The PDK used here is IHP SG13G2 with a modified .lib file: the timing, capacitance and power values were changed, while the .lef, .gds and wire RC files are unchanged. All results below are for the modified .lib, and differ from what the original PDK gives.

`config.mk`:
```
export PLATFORM = ihp-sg13g2
export DESIGN_NAME = complex_butterfly_pipe_param
export DESIGN_NICKNAME = d
export VERILOG_FILES = /design/src/rtl/complex_butterfly_pipe_param.sv
export SDC_FILE = /design/constraint.sdc
export NUM_CORES = 2
export LEC_CHECK = 0
export ABC_AREA = 1
export BUFFER_PORTS_ARGS = -buffer_cell sg13g2_buf_4
export CAP_MARGIN = 20
export CORE_MARGIN = 20
export CORE_UTILIZATION = 45
export CTS_BUF_LIST = sg13g2_buf_4
export DETAILED_ROUTE_END_ITERATION = 8
export LIB_FILES = /design/modified/sg13g2_stdcell_typ_1p20V_25C.lib
export SYNTH_ARGS = -nofsm -noshare
export SYNTH_HDL_FRONTEND = slang
export SYNTH_SLANG_ARGS = --single-unit
```
`constraint.sdc`:
```
create_clock -name clk -period 4.95 [get_ports clk]
set_input_delay 0.495 -clock clk [delete_from_list [all_inputs] [get_ports clk]]
set_output_delay 0.495 -clock clk [all_outputs]
set_load 0.02 [all_outputs]
```
`src/rtl/complex_butterfly_pipe_param.sv`:
```
// Radix-2 DIT butterfly: dout1 = din3 + din1*W, dout2 = din3 - din1*W.
// Pipeline: S1 products, optional S1b delay, S2 twiddle sum, S3 scale/saturate.
module complex_butterfly_pipe_param #(
   parameter int unsigned IWL1     = 16,
   parameter int unsigned IWL2     = 16,
   parameter int unsigned OWL      = 16,
   parameter int unsigned MUL_PIPE = 1
) (
   input  logic                   clk,
   input  logic                   rst,
   input  logic                   ce,
   input  logic                   strb_in,
   input  logic                   inv,
   input  logic [1:0]             scale_mode,
   input  logic signed [IWL1-1:0] din1_re,
   input  logic signed [IWL1-1:0] din1_im,
   input  logic signed [IWL2-1:0] din2_re,
   input  logic signed [IWL2-1:0] din2_im,
   input  logic signed [IWL1-1:0] din3_re,
   input  logic signed [IWL1-1:0] din3_im,
   output logic signed [OWL-1:0]  dout1_re,
   output logic signed [OWL-1:0]  dout1_im,
   output logic signed [OWL-1:0]  dout2_re,
   output logic signed [OWL-1:0]  dout2_im,
   output logic                   strb_out,
   output logic                   ovf_out,
   output logic                   ovf_sticky,
   input  logic                   ovf_clr
);
   localparam int unsigned PW   = IWL1 + IWL2;
   localparam int unsigned SW   = PW + 1;
   localparam int unsigned TW   = IWL1 + 2;
   localparam int unsigned AW   = IWL1 + 5;
   localparam int unsigned DROP = (OWL < IWL1) ? (IWL1 - OWL) : 32'd0;
   localparam int unsigned LIFT = (OWL > IWL1) ? (OWL - IWL1) : 32'd0;

   localparam logic signed [IWL2-1:0] W_MIN = {1'b1, {(IWL2-1){1'b0}}};
   localparam logic signed [IWL2-1:0] W_MAX = {1'b0, {(IWL2-1){1'b1}}};
   localparam logic signed [AW-1:0]   O_MAX = {{(AW-OWL+1){1'b0}}, {(OWL-1){1'b1}}};
   localparam logic signed [AW-1:0]   O_MIN = {{(AW-OWL+1){1'b1}}, {(OWL-1){1'b0}}};
   localparam logic signed [AW-1:0]   RND1  = AW'(1);
   localparam logic signed [AW-1:0]   RND2  = AW'(2);

   // S1 registers
   logic signed [PW-1:0]   p_rr_q, p_ii_q, p_ri_q, p_ir_q;
   logic signed [IWL1-1:0] d3r1_q, d3i1_q;
   logic [1:0]             sc1_q;
   logic                   v1_q;
   // Operands seen by S2 (after the optional delay stage)
   logic signed [PW-1:0]   p_rr_m, p_ii_m, p_ri_m, p_ir_m;
   logic signed [IWL1-1:0] d3r_m, d3i_m;
   logic [1:0]             sc_m;
   logic                   v_m;
   // S2 registers
   logic signed [TW-1:0]   t_re_q, t_im_q;
   logic signed [IWL1-1:0] d3r2_q, d3i2_q;
   logic [1:0]             sc2_q;
   logic                   v2_q;
   // S3 / output registers
   logic signed [OWL-1:0]  d1r_q, d1i_q, d2r_q, d2i_q;
   logic                   strb_q, ovf_q, sticky_q;

   // Twiddle conjugation (saturating negate) and the four partial products
   logic signed [IWL2-1:0] w_im_c;
   logic signed [PW-1:0]   p_rr_d, p_ii_d, p_ri_d, p_ir_d;
   always_comb begin
      w_im_c = din2_im;
      if (inv) w_im_c = (din2_im == W_MIN) ? W_MAX : -din2_im;
      p_rr_d = PW'(din1_re) * PW'(din2_re);
      p_ii_d = PW'(din1_im) * PW'(w_im_c);
      p_ri_d = PW'(din1_re) * PW'(w_im_c);
      p_ir_d = PW'(din1_im) * PW'(din2_re);
   end

   // S1: register products with aligned din3, scale and valid
   always_ff @(posedge clk) begin
      if (!rst) begin
         p_rr_q <= '0; p_ii_q <= '0; p_ri_q <= '0; p_ir_q <= '0;
         d3r1_q <= '0; d3i1_q <= '0; sc1_q <= '0; v1_q <= 1'b0;
      end else if (ce) begin
         p_rr_q <= p_rr_d; p_ii_q <= p_ii_d; p_ri_q <= p_ri_d; p_ir_q <= p_ir_d;
         d3r1_q <= din3_re; d3i1_q <= din3_im; sc1_q <= scale_mode; v1_q <= strb_in;
      end
   end

   if (MUL_PIPE != 0) begin : g_mpipe
      logic signed [PW-1:0]   p_rr_b_q, p_ii_b_q, p_ri_b_q, p_ir_b_q;
      logic signed [IWL1-1:0] d3r_b_q, d3i_b_q;
      logic [1:0]             sc_b_q;
      logic                   v_b_q;
      // S1b: pure delay of every S1 register
      always_ff @(posedge clk) begin
         if (!rst) begin
            p_rr_b_q <= '0; p_ii_b_q <= '0; p_ri_b_q <= '0; p_ir_b_q <= '0;
            d3r_b_q <= '0; d3i_b_q <= '0; sc_b_q <= '0; v_b_q <= 1'b0;
         end else if (ce) begin
            p_rr_b_q <= p_rr_q; p_ii_b_q <= p_ii_q; p_ri_b_q <= p_ri_q; p_ir_b_q <= p_ir_q;
            d3r_b_q <= d3r1_q; d3i_b_q <= d3i1_q; sc_b_q <= sc1_q; v_b_q <= v1_q;
         end
      end
      assign p_rr_m = p_rr_b_q; assign p_ii_m = p_ii_b_q;
      assign p_ri_m = p_ri_b_q; assign p_ir_m = p_ir_b_q;
      assign d3r_m = d3r_b_q; assign d3i_m = d3i_b_q;
      assign sc_m = sc_b_q; assign v_m = v_b_q;
   end else begin : g_nopipe
      assign p_rr_m = p_rr_q; assign p_ii_m = p_ii_q;
      assign p_ri_m = p_ri_q; assign p_ir_m = p_ir_q;
      assign d3r_m = d3r1_q; assign d3i_m = d3i1_q;
      assign sc_m = sc1_q; assign v_m = v1_q;
   end

   // S2 arithmetic: complex product, arithmetic floor shift back to data scale
   logic signed [SW-1:0] t_re_w, t_im_w;
   logic signed [TW-1:0] t_re_d, t_im_d;
   always_comb begin
      t_re_w = (SW'(p_rr_m) - SW'(p_ii_m)) >>> (IWL2 - 1);
      t_im_w = (SW'(p_ri_m) + SW'(p_ir_m)) >>> (IWL2 - 1);
      t_re_d = TW'(t_re_w);
      t_im_d = TW'(t_im_w);
   end

   // S2: register twiddled product alongside delayed din3
   always_ff @(posedge clk) begin
      if (!rst) begin
         t_re_q <= '0; t_im_q <= '0; d3r2_q <= '0; d3i2_q <= '0;
         sc2_q <= '0; v2_q <= 1'b0;
      end else if (ce) begin
         t_re_q <= t_re_d; t_im_q <= t_im_d; d3r2_q <= d3r_m; d3i2_q <= d3i_m;
         sc2_q <= sc_m; v2_q <= v_m;
      end
   end

   // One output leg: round-half-up scale, align to OWL, saturate; MSB of result is overflow
   function automatic logic [OWL:0] leg(input logic signed [AW-1:0] s, input logic [1:0] sc);
      logic signed [AW-1:0] r;
      logic signed [AW-1:0] a;
      logic                 hi, lo;
      case (sc)
         2'd0:    r = s;
         2'd1:    r = (s + RND1) >>> 1;
         default: r = (s + RND2) >>> 2;
      endcase
      a  = (r >>> DROP) <<< LIFT;
      hi = (a > O_MAX);
      lo = (a < O_MIN);
      if (hi)      leg = {1'b1, OWL'(O_MAX)};
      else if (lo) leg = {1'b1, OWL'(O_MIN)};
      else         leg = {1'b0, OWL'(a)};
   endfunction

   // S3 arithmetic: butterfly sums at extended width, then per-leg scaling
   logic signed [AW-1:0] s1r_w, s1i_w, s2r_w, s2i_w;
   logic [OWL:0]         l1r_d, l1i_d, l2r_d, l2i_d;
   always_comb begin
      s1r_w = AW'(d3r2_q) + AW'(t_re_q);
      s1i_w = AW'(d3i2_q) + AW'(t_im_q);
      s2r_w = AW'(d3r2_q) - AW'(t_re_q);
      s2i_w = AW'(d3i2_q) - AW'(t_im_q);
      l1r_d = leg(s1r_w, sc2_q);
      l1i_d = leg(s1i_w, sc2_q);
      l2r_d = leg(s2r_w, sc2_q);
      l2i_d = leg(s2i_w, sc2_q);
   end

   // S3: outputs load only for valid samples; strobe is valid & ce, so each result flags once
   always_ff @(posedge clk) begin
      if (!rst) begin
         d1r_q <= '0; d1i_q <= '0; d2r_q <= '0; d2i_q <= '0;
         strb_q <= 1'b0; ovf_q <= 1'b0; sticky_q <= 1'b0;
      end else begin
         strb_q <= ce & v2_q;
         if (ce && v2_q) begin
            d1r_q <= l1r_d[OWL-1:0]; d1i_q <= l1i_d[OWL-1:0];
            d2r_q <= l2r_d[OWL-1:0]; d2i_q <= l2i_d[OWL-1:0];
            ovf_q <= l1r_d[OWL] | l1i_d[OWL] | l2r_d[OWL] | l2i_d[OWL];
         end
         sticky_q <= (strb_q & ovf_q) | (sticky_q & ~ovf_clr);
      end
   end

   assign dout1_re   = d1r_q;
   assign dout1_im   = d1i_q;
   assign dout2_re   = d2r_q;
   assign dout2_im   = d2i_q;
   assign strb_out   = strb_q;
   assign ovf_out    = ovf_q;
   assign ovf_sticky = sticky_q;
endmodule

```
`ihp-sg13g2_excerpts/config.mk`:
```
# From ihp-sg13g2/config.mk (excerpt)
# A value set with ?= is a default, which the design's own settings replace.
export DONT_USE_CELLS += \
sg13g2_lgcp_1 \
sg13g2_sighold \
sg13g2_slgcp_1 \
sg13g2_dfrbp_2
export IO_PLACER_V ?= Metal2
export IO_PLACER_H ?= Metal3
export CORE_MARGIN ?= 17.5
export PLACE_DENSITY ?= 0.65
export MIN_ROUTING_LAYER    ?= Metal2
export MAX_ROUTING_LAYER    ?= Metal5
```
`ihp-sg13g2_excerpts/tech.lef`:
```
# From ihp-sg13g2/lef/sg13g2_tech.lef (excerpt)
LAYER Metal2
  TYPE ROUTING ;
  DIRECTION VERTICAL ;
  PITCH 0.48 ;
  WIDTH 0.20 ;
END Metal2
LAYER Metal3
  TYPE ROUTING ;
  DIRECTION HORIZONTAL ;
  PITCH 0.42 ;
  WIDTH 0.20 ;
END Metal3
LAYER Metal4
  TYPE ROUTING ;
  DIRECTION VERTICAL ;
  PITCH 0.48 ;
  WIDTH 0.20 ;
END Metal4
LAYER Metal5
  TYPE ROUTING ;
  DIRECTION HORIZONTAL ;
  PITCH 0.42 ;
  WIDTH 0.20 ;
END Metal5
# From ihp-sg13g2/lef/sg13g2_stdcell.lef (excerpt)
SITE CoreSite
  CLASS CORE ;
  SIZE 0.48 BY 3.78 ;
END CoreSite
```
`ihp-sg13g2_excerpts/setRC.tcl`:
```
# From ihp-sg13g2/setRC.tcl (excerpt)
# Resistance in kohm and capacitance in pF, per um of wire. Final timing uses extracted values instead.
set_layer_rc -layer Metal2 -resistance 2.53519E-03 -capacitance 1.69121E-04
set_layer_rc -layer Metal3 -resistance 1.54329E-03 -capacitance 1.82832E-04
set_layer_rc -layer Metal4 -resistance 6.31424E-04 -capacitance 1.66454E-04
set_layer_rc -layer Metal5 -resistance 6.84051E-04 -capacitance 8.57431E-05
set_wire_rc -signal -resistance 2.07259E-03 -capacitance 1.73072E-04
set_wire_rc -clock -resistance 2.48603E-03 -capacitance 1.44812E-04
```
`ihp-sg13g2_excerpts/modified/cells.lib`:
```
/* modified .lib: these are not the original PDK's values */
/* An excerpt, not the whole library; the values are the modified ones that the flow read. Cells:
   for some kinds of gate, the type with the most total area after synthesis. Some cells of the
   worst setup path after synthesis are included. Some of that path's arcs have their delay table,
   with only the index points near the path's slews and loads. Where several tables fit an arc's
   edges, the slowest sets its delay; tables that set no delay on this path are left out. The other
   tables are samples, cut to their first index points. Everything else is left out. */
/* /design/modified/sg13g2_stdcell_typ_1p20V_25C.lib (modified) */
library (sg13g2_stdcell_typ_1p20V_25C) {
  delay_model : table_lookup;
  capacitive_load_unit (1,pf);
  leakage_power_unit : "1pW";
  time_unit : "1ns";
  voltage_unit : "1V";
  input_threshold_pct_fall : 50;
  input_threshold_pct_rise : 50;
  nom_voltage : 1.2;
  output_threshold_pct_fall : 50;
  output_threshold_pct_rise : 50;
  slew_lower_threshold_pct_fall : 20;
  slew_lower_threshold_pct_rise : 20;
  slew_upper_threshold_pct_fall : 80;
  slew_upper_threshold_pct_rise : 80;
  power_lut_template (POWER_7x7ds1) {
    variable_1 : input_transition_time;
    variable_2 : total_output_net_capacitance;
  }
  lu_table_template (TIMING_DELAY_7x7ds1) {
    variable_1 : input_net_transition;
    variable_2 : total_output_net_capacitance;
  }
  power_lut_template (passive_POWER_7x1ds1) {
    variable_1 : input_transition_time;
  }
  cell (sg13g2_a21o_1) {
    area : 12.7008;
    cell_leakage_power : 193.121;
    pin (X) {
      direction : "output";
      function : "((A1*A2)+B1)";
      timing () {
        related_pin : "A1";
        timing_sense : positive_unate;
        timing_type : combinational;
        cell_rise (TIMING_DELAY_7x7ds1) {
          index_1 ("0.0186, 0.0966");
          index_2 ("0.001, 0.0234, 0.039");
          values ( \
            "0.104999, 0.196898, 0.254115", \
            "0.151636, 0.243697, 0.300886" \
          );
        }
      }
    }
    pin (A1) {
      direction : "input";
      capacitance : 0.00396767;
    }
    pin (A2) {
      direction : "input";
      capacitance : 0.00409872;
    }
    pin (B1) {
      direction : "input";
      capacitance : 0.00384218;
    }
  }
  cell (sg13g2_and2_1) {
    area : 9.072;
    cell_leakage_power : 152.747;
    pin (X) {
      direction : "output";
      function : "(A*B)";
      timing () {
        related_pin : "A";
        timing_sense : positive_unate;
        timing_type : combinational;
        cell_rise (TIMING_DELAY_7x7ds1) {
          index_1 ("0.0186, 0.0966");
          index_2 ("0.001, 0.0234, 0.039");
          values ( \
            "0.0716013, 0.145889, 0.193088", \
            "0.106366, 0.181705, 0.228822" \
          );
        }
      }
    }
    pin (A) {
      direction : "input";
      capacitance : 0.00289852;
    }
    pin (B) {
      direction : "input";
      capacitance : 0.00289118;
    }
  }
  cell (sg13g2_buf_16) {
    area : 45.36;
    cell_leakage_power : 1288.41;
    pin (X) {
      direction : "output";
      function : "A";
      timing () {
        related_pin : "A";
        timing_sense : positive_unate;
        timing_type : combinational;
        cell_fall (TIMING_DELAY_7x7ds1) {
          index_1 ("0.0186, 0.0966");
          index_2 ("0.001, 0.3744, 0.624");
          values ( \
            "0.0612292, 0.125673, 0.160353", \
            "0.0971523, 0.162851, 0.197445" \
          );
        }
      }
    }
    pin (A) {
      direction : "input";
      capacitance : 0.0175614;
    }
  }
  cell (sg13g2_dfrbpq_1) {
    area : 48.9888;
    cell_leakage_power : 765.774;
    pin (Q) {
      direction : "output";
      function : "IQ";
      timing () {
        related_pin : "CLK";
        timing_sense : non_unate;
        timing_type : rising_edge;
        cell_rise (TIMING_DELAY_7x7ds1) {
          index_1 ("0.0186, 0.0966");
          index_2 ("0.001, 0.0234");
          values ( \
            "0.253225, 0.358921", \
            "0.31409, 0.420717" \
          );
        }
      }
    }
    pin (CLK) {
      direction : "input";
      capacitance : 0.00282507;
      internal_power () {
        rise_power (passive_POWER_7x1ds1) {
          index_1 ("0.0186, 0.0966");
          values ( \
            "0.0086165, 0.00831519" \
          );
        }
      }
    }
    pin (D) {
      direction : "input";
      capacitance : 0.00144801;
    }
    pin (RESET_B) {
      direction : "input";
      capacitance : 0.00518839;
    }
    ff (IQ,IQN) {
      clear : "RESET_B'";
      clocked_on : "CLK";
      next_state : "D";
    }
  }
  cell (sg13g2_inv_1) {
    area : 5.4432;
    cell_leakage_power : 91.9847;
    pin (Y) {
      direction : "output";
      function : "!(A)";
      timing () {
        related_pin : "A";
        timing_sense : negative_unate;
        timing_type : combinational;
        cell_rise (TIMING_DELAY_7x7ds1) {
          index_1 ("0.0186, 0.0966");
          index_2 ("0.001, 0.0234");
          values ( \
            "0.0285849, 0.118007", \
            "0.0553684, 0.177057" \
          );
        }
      }
    }
    pin (A) {
      direction : "input";
      capacitance : 0.00407178;
    }
  }
  cell (sg13g2_nand2_1) {
    area : 7.2576;
    cell_leakage_power : 135.68;
    pin (Y) {
      direction : "output";
      function : "!(A*B)";
      timing () {
        related_pin : "A";
        timing_sense : negative_unate;
        timing_type : combinational;
        cell_fall (TIMING_DELAY_7x7ds1) {
          index_1 ("0.0186, 0.0966, 0.174");
          index_2 ("0.001, 0.0234, 0.039");
          values ( \
            "0.0256269, 0.105521, 0.159701", \
            "0.0449915, 0.140759, 0.19565", \
            "0.0559068, 0.171018, 0.229661" \
          );
        }
      }
      timing () {
        related_pin : "B";
        timing_sense : negative_unate;
        timing_type : combinational;
        cell_fall (TIMING_DELAY_7x7ds1) {
          index_1 ("0.0186, 0.0966, 0.174");
          index_2 ("0.001, 0.0234");
          values ( \
            "0.0298018, 0.108949", \
            "0.0507402, 0.140301", \
            "0.0628755, 0.166905" \
          );
        }
      }
      internal_power () {
        related_pin : "B";
        rise_power (POWER_7x7ds1) {
          index_1 ("0.0186, 0.0966, 0.174");
          index_2 ("0.001, 0.0234");
          values ( \
            "0.00118925, 0.0012792", \
            "0.00109625, 0.00119621", \
            "0.00116717, 0.00115861" \
          );
        }
      }
    }
    pin (A) {
      direction : "input";
      capacitance : 0.00323224;
    }
    pin (B) {
      direction : "input";
      capacitance : 0.00333549;
    }
  }
  cell (sg13g2_nand3_1) {
    area : 9.072;
    pin (Y) {
      direction : "output";
      function : "!(A*B*C)";
      timing () {
        related_pin : "A";
        timing_sense : negative_unate;
        timing_type : combinational;
        cell_fall (TIMING_DELAY_7x7ds1) {
          index_1 ("0.0186, 0.0966");
          index_2 ("0.001, 0.0234");
          values ( \
            "0.0373402, 0.153207", \
            "0.0590075, 0.184519" \
          );
        }
      }
    }
    pin (A) {
      direction : "input";
      capacitance : 0.00322534;
    }
    pin (B) {
      direction : "input";
      capacitance : 0.00337063;
    }
    pin (C) {
      direction : "input";
      capacitance : 0.00333667;
    }
  }
  cell (sg13g2_nor2_1) {
    area : 7.2576;
    cell_leakage_power : 87.8989;
    pin (Y) {
      direction : "output";
      function : "!(A+B)";
      timing () {
        related_pin : "A";
        timing_sense : negative_unate;
        timing_type : combinational;
        cell_rise (TIMING_DELAY_7x7ds1) {
          index_1 ("0.0186, 0.0966");
          index_2 ("0.001, 0.0234");
          values ( \
            "0.0545323, 0.224792", \
            "0.0852938, 0.265252" \
          );
        }
      }
    }
    pin (A) {
      direction : "input";
      capacitance : 0.00361841;
    }
    pin (B) {
      direction : "input";
      capacitance : 0.00347368;
    }
  }
  cell (sg13g2_o21ai_1) {
    area : 9.072;
    cell_leakage_power : 113.976;
    pin (Y) {
      direction : "output";
      function : "!((A1+A2)*B1)";
      timing () {
        related_pin : "A1";
        timing_sense : negative_unate;
        timing_type : combinational;
        cell_rise (TIMING_DELAY_7x7ds1) {
          index_1 ("0.0186, 0.0966, 0.174");
          index_2 ("0.001, 0.0234");
          values ( \
            "0.108283, 0.362276", \
            "0.154464, 0.414772", \
            "0.184492, 0.459699" \
          );
        }
      }
    }
    pin (A1) {
      direction : "input";
      capacitance : 0.00323669;
    }
    pin (A2) {
      direction : "input";
      capacitance : 0.00320698;
    }
    pin (B1) {
      direction : "input";
      capacitance : 0.00308124;
    }
  }
  cell (sg13g2_or2_1) {
    area : 9.072;
    cell_leakage_power : 110.299;
    pin (X) {
      direction : "output";
      function : "(A+B)";
      timing () {
        related_pin : "B";
        timing_sense : positive_unate;
        timing_type : combinational;
        cell_rise (TIMING_DELAY_7x7ds1) {
          index_1 ("0.0966, 0.174");
          index_2 ("0.001, 0.0234");
          values ( \
            "0.104501, 0.184751", \
            "0.13043, 0.211699" \
          );
        }
      }
    }
    pin (A) {
      direction : "input";
      capacitance : 0.00303656;
    }
    pin (B) {
      direction : "input";
      capacitance : 0.00282546;
    }
  }
  cell (sg13g2_tiehi) {
    area : 7.2576;
    cell_leakage_power : 94.0671;
    pin (L_HI) {
      direction : "output";
      function : "1";
    }
  }
  cell (sg13g2_xnor2_1) {
    area : 14.5152;
    cell_leakage_power : 299.941;
    pin (Y) {
      direction : "output";
      function : "!(A^B)";
      internal_power () {
        related_pin : "B";
        rise_power (POWER_7x7ds1) {
          index_1 ("0.0186, 0.0966");
          index_2 ("0.001, 0.0234, 0.039");
          values ( \
            "0.00501144, 0.00499061, 0.00487691", \
            "0.00479901, 0.00489833, 0.00487419" \
          );
        }
      }
    }
    pin (A) {
      direction : "input";
      capacitance : 0.00702724;
    }
    pin (B) {
      direction : "input";
      capacitance : 0.00636039;
    }
  }
  cell (sg13g2_xor2_1) {
    area : 14.5152;
    pin (X) {
      direction : "output";
      function : "(A^B)";
      timing () {
        related_pin : "A";
        timing_sense : positive_unate;
        timing_type : combinational;
        when : "!B";
        cell_rise (TIMING_DELAY_7x7ds1) {
          index_1 ("0.0186, 0.0966");
          index_2 ("0.001, 0.0234");
          values ( \
            "0.115655, 0.33108", \
            "0.17501, 0.389345" \
          );
        }
      }
    }
    pin (A) {
      direction : "input";
      capacitance : 0.00718159;
    }
    pin (B) {
      direction : "input";
      capacitance : 0.00641951;
    }
  }
}
```
(results with the modified .lib)
# --- After elaboration in Yosys (flattened, before gate mapping) ---
# Cells that the tools add are included.
totals:
  wordCells: 82
  regBits: 464
  input_bits: 104
  output_inout_bits: 67
classes:
  addsub: 15
  muxes: 14
  order_cmp: 8
  reduce_logical: 2
  n_eq_ne: 2
  mul: 4
  bitwise_logic: 8
ops:
  columns: ["cell", "n"]
  rows:
  - ["21-bit case mux with 2 select lines", 4]
  - ["17-bit 2-to-1 mux", 8]
  - ["16-bit by 16-bit multiplier with 32-bit output", 4]
  - ["21-bit by 16-bit greater-than comparator with 1-bit output, second input constant", 4]
  - ["21-bit by 16-bit less-than comparator with 1-bit output, second input constant", 4]
  - ["19-bit by 2-bit adder with 20-bit output, second input constant", 4]
  - ["19-bit by 3-bit adder with 20-bit output, second input constant", 4]
  - ["16-bit by 18-bit adder with 19-bit output", 2]
  - ["16-bit by 18-bit subtractor with 19-bit output", 2]
  - ["32-bit by 32-bit adder with 33-bit output", 1]
  - ["32-bit by 32-bit subtractor with 33-bit output", 1]
  - ["16-bit 2-to-1 mux", 2]
  - ["16-bit == test, second input constant", 1]
  - ["16-bit negator", 1]
  - ["1-bit bitwise OR", 4]
  - ["1-bit AND", 3]
  - ["2-bit by 1-bit == test with 1-bit output, second input constant", 1]
  - ["2-bit logical NOT", 1]
  - ["1-bit logical AND", 1]
  - ["1-bit inverter", 1]

# --- Logic depth before layout (Yosys ltp) ---
depth:
  depth_word: 9
  mapped_depth: 66
  mapped_depth_nobuf: 63

# --- Worst setup path after synthesis ---
# OpenSTA, ideal clock, no wires.
synth_timing:
  kind: "input port to flip-flop"
  start: "input din2_re[14]"
  end: "register p_rr_q[28]"
  path_buffers: 5
  setup_ns: 0.193
  required_ns: 4.757
  stages: 28
  setup_slack_ns: -0.177
  arrival_ns: 4.934
  cell_sequence: "buf_16 > buf_16 > buf_16 > buf_16 > nand2_1 > xor2_1 > xnor2_1 > xor2_1 > xor2_1 > xor2_1 > xor2_1 > xor2_1 > xor2_1 > xor2_1 > xor2_1 > xor2_1 > xnor2_1 > or2_1 > buf_1 > nand2_1 > inv_1 > nand2_1 > nand2_1 > nand2_1 > xnor2_1 > nand2_1 > nand3_1 > inv_1"
synth_via:
  elab_chain_len: 1
synth_lines:
  columns: ["element", "line", "rtl"]
  rows:
  - ["start: declaration", "17", "input logic signed [IWL2-1:0] din2_re,"]
  - ["16-bit by 16-bit multiplier with 32-bit output", "69", "p_rr_d = PW'(din1_re) * PW'(din2_re);"]
  - ["end signal: assignment", "81", "p_rr_q <= p_rr_d; p_ii_q <= p_ii_d; p_ri_q <= p_ri_d; p_ir_q <= p_ir_d;"]
  - ["end: declaration", "45", "logic signed [PW-1:0] p_rr_q, p_ii_q, p_ri_q, p_ir_q;"]
# Every way passes these cells.
# A chain may end at the register's enable or synchronous reset.

# --- Worst setup path in the final report ---
layout_timing:
  start: "register t_im_q[1]"
  end: "register d2i_q[6], in the netlist dout2_im[6]"
layout_via:
  elab_chain_len: 6
  elab_cells_between_ends: 8
  cone_classes: "add/sub: 3; order compare: 2; mux: 3"
layout_lines:
  columns: ["element", "line", "rtl"]
  rows:
  - ["start: declaration", "55", "logic signed [TW-1:0] t_re_q, t_im_q;"]
  - ["start signal: assignment", "128", "t_re_q <= t_re_d; t_im_q <= t_im_d; d3r2_q <= d3r_m; d3i2_q <= d3i_m;"]
  - ["16-bit by 18-bit subtractor with 19-bit output (*)", "158", "s2i_w = AW'(d3i2_q) - AW'(t_im_q);"]
  - ["19-bit by 3-bit adder with 20-bit output / 19-bit by 2-bit adder with 20-bit output (equally long branches)", "141, 140", null]
  - ["21-bit case mux with 2 select lines (*)", "138", "case (sc)"]
  - ["21-bit by 16-bit less-than comparator with 1-bit output", "145", "lo = (a < O_MIN);"]
  - ["17-bit 2-to-1 mux", "147", "else if (lo) leg = {1'b1, OWL'(O_MIN)};"]
  - ["17-bit 2-to-1 mux (*)", "146", "if (hi) leg = {1'b1, OWL'(O_MAX)};"]
  - ["end signal: assignment", "174", "d2r_q <= l2r_d[OWL-1:0]; d2i_q <= l2i_d[OWL-1:0];"]
  - ["end: declaration", "60", "logic signed [OWL-1:0] d1r_q, d1i_q, d2r_q, d2i_q;"]
# Every way passes the cells marked *; elsewhere a longest branch is shown, timed or not.

# --- The excerpt's cells in the synthesized netlist ---
synth_cells_by_type:
  columns: ["cell", "n", "total_area_um2"]
  rows:
  - ["nand2_1", 5582, 40511.9]
  - ["dfrbpq_1", 464, 22730.8]
  - ["nand3_1", 1198, 10868.3]
  - ["xnor2_1", 730, 10596.1]
  - ["inv_1", 1806, 9830.4]
  - ["o21ai_1", 852, 7729.3]
  - ["xor2_1", 504, 7315.7]
  - ["a21o_1", 210, 2667.2]
  - ["buf_16", 56, 2540.2]
  - ["and2_1", 186, 1687.4]
  - ["nor2_1", 194, 1408.0]
  - ["or2_1", 58, 526.2]
  - ["tiehi", 1, 7.3]
  - ["other types (23)", 2379, 24045.9]
  - ["all cells", 14220, 142464.5]

# --- Cell delays on the worst setup path before layout ---
# OpenSTA, ideal clock, no wires.
synth_launch:
  kind: "input port to flip-flop"
  port_arrival_ns: 0.4950
synth_path_arcs:
  columns: ["cell", "pins", "edge_in_out", "input_slew_ns", "fanout", "load_cap_pF", "arc_delay_ns"]
  rows:
  - ["buf_16", "A->X", "fall->fall", 0.0000, 6, 0.0391, 0.0592]
  - ["buf_16", "A->X", "fall->fall", 0.0220, 10, 0.0461, 0.0706]
  - ["buf_16", "A->X", "fall->fall", 0.0239, 10, 0.0469, 0.0716]
  - ["buf_16", "A->X", "fall->fall", 0.0241, 10, 0.0380, 0.0702]
  - ["nand2_1", "B->Y", "fall->rise", 0.0226, 2, 0.0106, 0.0473]
  - ["xor2_1", "A->X", "rise->rise", 0.0482, 2, 0.0099, 0.2237]
  - ["xnor2_1", "B->Y", "rise->rise", 0.1790, 2, 0.0098, 0.2515]
  - ["xor2_1", "B->X", "rise->rise", 0.2128, 2, 0.0098, 0.3006]
  - ["xor2_1", "B->X", "rise->rise", 0.2035, 2, 0.0098, 0.2976]
  - ["xor2_1", "B->X", "rise->rise", 0.2014, 2, 0.0098, 0.2969]
  - ["xor2_1", "B->X", "rise->rise", 0.1860, 2, 0.0098, 0.2918]
  - ["xor2_1", "B->X", "rise->rise", 0.2039, 2, 0.0098, 0.2977]
  - ["(+4 left out)", null, null, null, null, null, null]
  - ["xnor2_1", "B->Y", "rise->rise", 0.1520, 2, 0.0062, 0.2118]
  - ["or2_1", "B->X", "rise->rise", 0.1628, 1, 0.0024, 0.1316]
  - ["buf_1", "A->X", "rise->rise", 0.0320, 3, 0.0102, 0.0800]
  - ["nand2_1", "A->Y", "rise->fall", 0.0503, 1, 0.0040, 0.0450]
  - ["inv_1", "A->Y", "fall->rise", 0.0348, 2, 0.0105, 0.0751]
  - ["nand2_1", "B->Y", "rise->fall", 0.0737, 1, 0.0032, 0.0530]
  - ["nand2_1", "A->Y", "fall->rise", 0.0311, 2, 0.0065, 0.0364]
  - ["nand2_1", "A->Y", "rise->fall", 0.0352, 1, 0.0063, 0.0496]
  - ["xnor2_1", "B->Y", "fall->fall", 0.0439, 1, 0.0032, 0.1470]
  - ["nand2_1", "A->Y", "fall->rise", 0.0682, 1, 0.0033, 0.0373]
  - ["nand3_1", "A->Y", "rise->fall", 0.0290, 1, 0.0040, 0.0559]
  - ["inv_1", "A->Y", "fall->rise", 0.0543, 1, 0.0014, 0.0429]
synth_path_end:
  arrival_ns: 4.9337
  required_ns: 4.7571
  setup_slack_ns: -0.1766

(results with the modified .lib)
==> out/summary.md <==
The run finished, with violations left. The checks that failed: max-fanout violations, negative setup slack. The tree built by TritonCTS fans out to 464 sinks. The placed wire-length estimate after detailed placement came out at 298000 microns. CTS root buffer: sg13g2_buf_4. By count the netlist is led by sg13g2_nand2_1 (5582), sg13g2_inv_1 (1806), sg13g2_nand3_1 (1198), sg13g2_o21ai_1 (852), sg13g2_nand2b_1 (770). The post-route clock period utilization is 110%.

The final-layout worst hold slack is 0.203 ns, and the final worst clock skew is 0.0410 ns. The ratio of routed vias to standard cells was 5.01. Sum of internal, switching and leakage power: 0.0416 W.

Yosys attributes the largest share of cell area to sg13g2_nand2_1 (28%), sg13g2_dfrbpq_1 (16%), sg13g2_nand3_1 (7.6%). A synthesized cell averages 10.0 sq um. The slew at the pin with the worst max-slew slack came out at 0.533 ns. Worst hold path class: in2reg. The number of maximum-capacitance constraint violations was 0; the largest driver fanout on the critical path was 3. By instance count, the leading cell after synthesis is sg13g2_nand2_1. The run gives 78.7% as the headroom to the max-slew limit. Buffers placed on the I/O ports in this run total 170. Global routing used 12.0% of the available tracks across all layers.

The clock-pin transition on the worst setup and hold timing paths was 0.05 ns. The clock reaches the later pin of the worst-skew pair after 0.54 ns. In this run, distinct cell masters in the synthesized netlist total 36. In this run the remaining antenna-violating nets after routing total 0.

Entering global routing, the biggest net connects 17 pins. For the static leakage, the log shows 13500 nW. The count of pins over their slew limit is 0. The overall overflow remaining after global route is 0. The worst setup margin is -0.473 ns, and the number of global-route vias before repair is 90252. The logs give 184 MHz for the top achievable clock speed and 2 for the initial antenna violation count.

The number of buffers between clock root and the deepest sink is 3, and the detailed-routing iteration count for the pre-antenna-repair pass is 7. The worst endpoint data arrival time was 5.75 ns. The most frequent cell on the critical path is sg13g2_buf_1. Register share of total power: 11.7%.

The type of the worst setup path was reg2reg. Count of nets after finishing: 19645. The number of instances on the worst hold path is 3. Among all flip-flop cells after synthesis, the most frequent one is sg13g2_dfrbpq_1. The floorplan step defined a die boundary enclosing 363000 sq um. The number of max-fanout violations in the final report was 1; the number of vias in the routed layout was 98182.

For the final number of hold-violating endpoints, the log shows 0. The final weighted congestion of routability-driven global placement is 0.495. The worst setup path is captured at a register.

For the initial core utilization, the log shows 45.3%. The largest area contributor in the netlist is sg13g2_nand2_1. For the inserted tap cell count, the log shows 0. TritonCTS built the clock tree. The core region is 314000 sq um.

Minimum clock period: 5.42 ns. The count of pins on the block boundary is 171, and the delay contributed by the slowest stage of the critical path is 0.32 ns. After technology mapping, the gate count stands at 14220. The net switching power was 0.0238 W; the overall die height was 603 microns.

The die is 603 microns wide. The total of warnings raised by yosys is 1, and the mean routed wirelength per cell is 18.1 microns. The part of the total power dissipated in combinational logic is 84.1%, and the netlist area before placement is 142000 sq um.

For this design, the slowest cell found on the critical path is sg13g2_dfrbpq_2. The routed design has 355000 microns of wire. The run gives 32 as the final setup violation count.

Of the total power, the share spent switching nets is 57.2%. The critical path data required time was 5.27 ns; the worst reg2reg path depth was 56. The number of placed instances, taps included, is 18765. In this run, the number of DRC markers left after iteration 0 of detailed routing was 5182.

The site row count came out at 148. The register bit count reported by yosys was 464; the wire length of the first global-routing pass was 540000 microns. Clock tree synthesis inserted a total of 94 buffers. The peak supply drop is 0.0432 V, and the fraction of final layout cells sized beyond drive strength 1 is 9.86%. The H-tree was split into 4 levels. Setup repair after global routing could not meet its margin everywhere. The clock network burns 4.2% of the power.

For this design the ratio of total power to cell area is 225 nW/um^2. The tools report the count of unresolved DRC violations after routing as 0. STA classifies the critical path startpoint as a register.

The top cell type's share of synthesized area is 28.4%, and the final cell count without fillers is 19591. Internal power consumption: 0.0178 W. The final standard cell utilization of the core came out at 58.7%. The register area share after synthesis is 16.0%, and the layout-stage area growth over the synthesis result is 29.6%.
==> final cells by class <==
cell class / count / area, sq um
repair buffers: 5423 / 44300
clock buffers: 129 / 1870
fillers: 19590 / 130000
flip-flops and latches: 464 / 22700
diodes: 2 / 10.9
multi-input cells: 11175 / 101000
clock inverters: 15 / 88.9
tie cells: 464 / 3370
inverters: 1919 / 11100
==> cells by family after synthesis <==
family / count (synthesis) / share of synthesized area [%]
xor gates and xnor gates: 1234 / 12.6
buffers and inverters: 2580 / 14.0
DFF: 464 / 16.0
other: 1 / 0.00509
AOI/OAI and AO/OA: 1345 / 9.12
and+or+nand+nor: 8596 / 48.3
==> worst paths after layout <==
| kind | startpoint | to | slack, ns |
|---|---|---|---|
| worst max-delay path | t_im_q[1] | dout2_im[6] | -0.47 |
| worst min-delay path | din3_im[2] | d3i1_q[2] | 0.20 |
| worst max register to register | t_im_q[1] | dout2_im[6] | -0.47 |
| worst min register to register | g_mpipe.sc_b_q[0] | sc2_q[0] | 0.48 |
==> per-layer routing <==
| layer | track usage (%) | vias to the layer above | wire [microns] |
|---|---|---|---|
| Metal1 | - | 54085 | - |
| Metal2 | 28.8 | 41301 | 179000 |
| Metal3 | 19.5 | 2739 | 151000 |
| Metal4 | 0.511 | 57 | 24000 |
| Metal5 | 0.0722 | - | 833 |
==> state kept, by name, indices dropped and copies added (netlist names), 16 cells and up <==
name              count
d3i1_q               16
d3i2_q               16
d3i_m                16
d3r1_q               16
d3r2_q               16
d3r_m                16
dout1_im             16
dout1_re             16
dout2_im             16
dout2_re             16
g_mpipe.p_ii_b_q     32
g_mpipe.p_ir_b_q     32
g_mpipe.p_ri_b_q     32
g_mpipe.p_rr_b_q     32
p_ii_q               32
p_ir_q               32
p_ri_q               32
p_rr_q               32
t_im_q               18
t_re_q               18
==> cells in the final DEF (no fill, tap or decap), types with 7 or more instances in the layout <==
cell type / Yosys / final
sg13g2_nand3b_1: 126 / 126
sg13g2_nand3_1: 1198 / 1198
sg13g2_buf_8: 96 / 113
sg13g2_buf_1: 348 / 4514
sg13g2_inv_1: 1806 / 1672
sg13g2_buf_4: 68 / 394
sg13g2_nor2_1: 194 / 151
sg13g2_nand2_2: 201 / 476
sg13g2_nand2b_1: 770 / 756
sg13g2_a21oi_1: 272 / 266
sg13g2_nor2b_2: 3 / 18
sg13g2_nand2_1: 5582 / 5307
sg13g2_nor2b_1: 48 / 33
sg13g2_buf_2: 91 / 525
sg13g2_a22oi_1: 10 / 10
sg13g2_or2_1: 58 / 58
sg13g2_xnor2_1: 730 / 730
sg13g2_nor2_2: 38 / 81
sg13g2_inv_4: 31 / 38
sg13g2_a21o_1: 210 / 209
sg13g2_inv_8: 6 / 7
sg13g2_o21ai_1: 852 / 852
sg13g2_and2_1: 186 / 178
sg13g2_nand2b_2: 20 / 34
sg13g2_dfrbpq_1: 464 / 459
sg13g2_and2_2: 0 / 8
sg13g2_inv_2: 76 / 217
sg13g2_nand4_1: 164 / 164
sg13g2_tiehi: 1 / 464
sg13g2_xor2_1: 504 / 504
==> power groups by stage <==
stage | clock, W | sequential, W | combinational, W
finish | 0.00175 | 0.00488 | 0.0350
global route | 0.00191 | 0.00493 | 0.0398
CTS | 0.00176 | 0.00489 | 0.0335
detailed placement | 0 | 0.00494 | 0.0331
global placement | 0 | 0.00493 | 0.0325
floorplan | 0 | 0.00479 | 0.0194
==> through the flow <==
step	area, sq um	TNS [ns]	setup WS, ns
2_1_floorplan	146000	-1.71	-0.144
6_report	185000	-6.38	-0.473
3_3_place_gp	175000	-19.31	-0.720
5_1_grt	185000	-27.40	-0.816
4_1_cts	179000	-0.308	-0.0488
3_5_place_dp	175000	-30.89	-0.785
==> timing repair <==
| item | CTS | global route |
|---|---|---|
| setup endpoints to repair | 55 | 121 |
| cloned | 0 | 0 |
| setup buffers | 226 | 537 |
| hold buffers | 0 | 0 |
| pin swaps | 53 | 516 |
| resized for setup | 16 | 624 |
==> worst max-delay path: cells and delay by family, from the launching register on <==
kind / cells / cell delay [ns]
AOI/OAI and AO/OA: 5 / 0.86
xor gates and xnor gates: 1 / 0.14
buffers and inverters: 40 / 3.11
DFF: 1 / 0.32
and+or+nand+nor: 10 / 0.78
(Power assumes the default switching activity.)
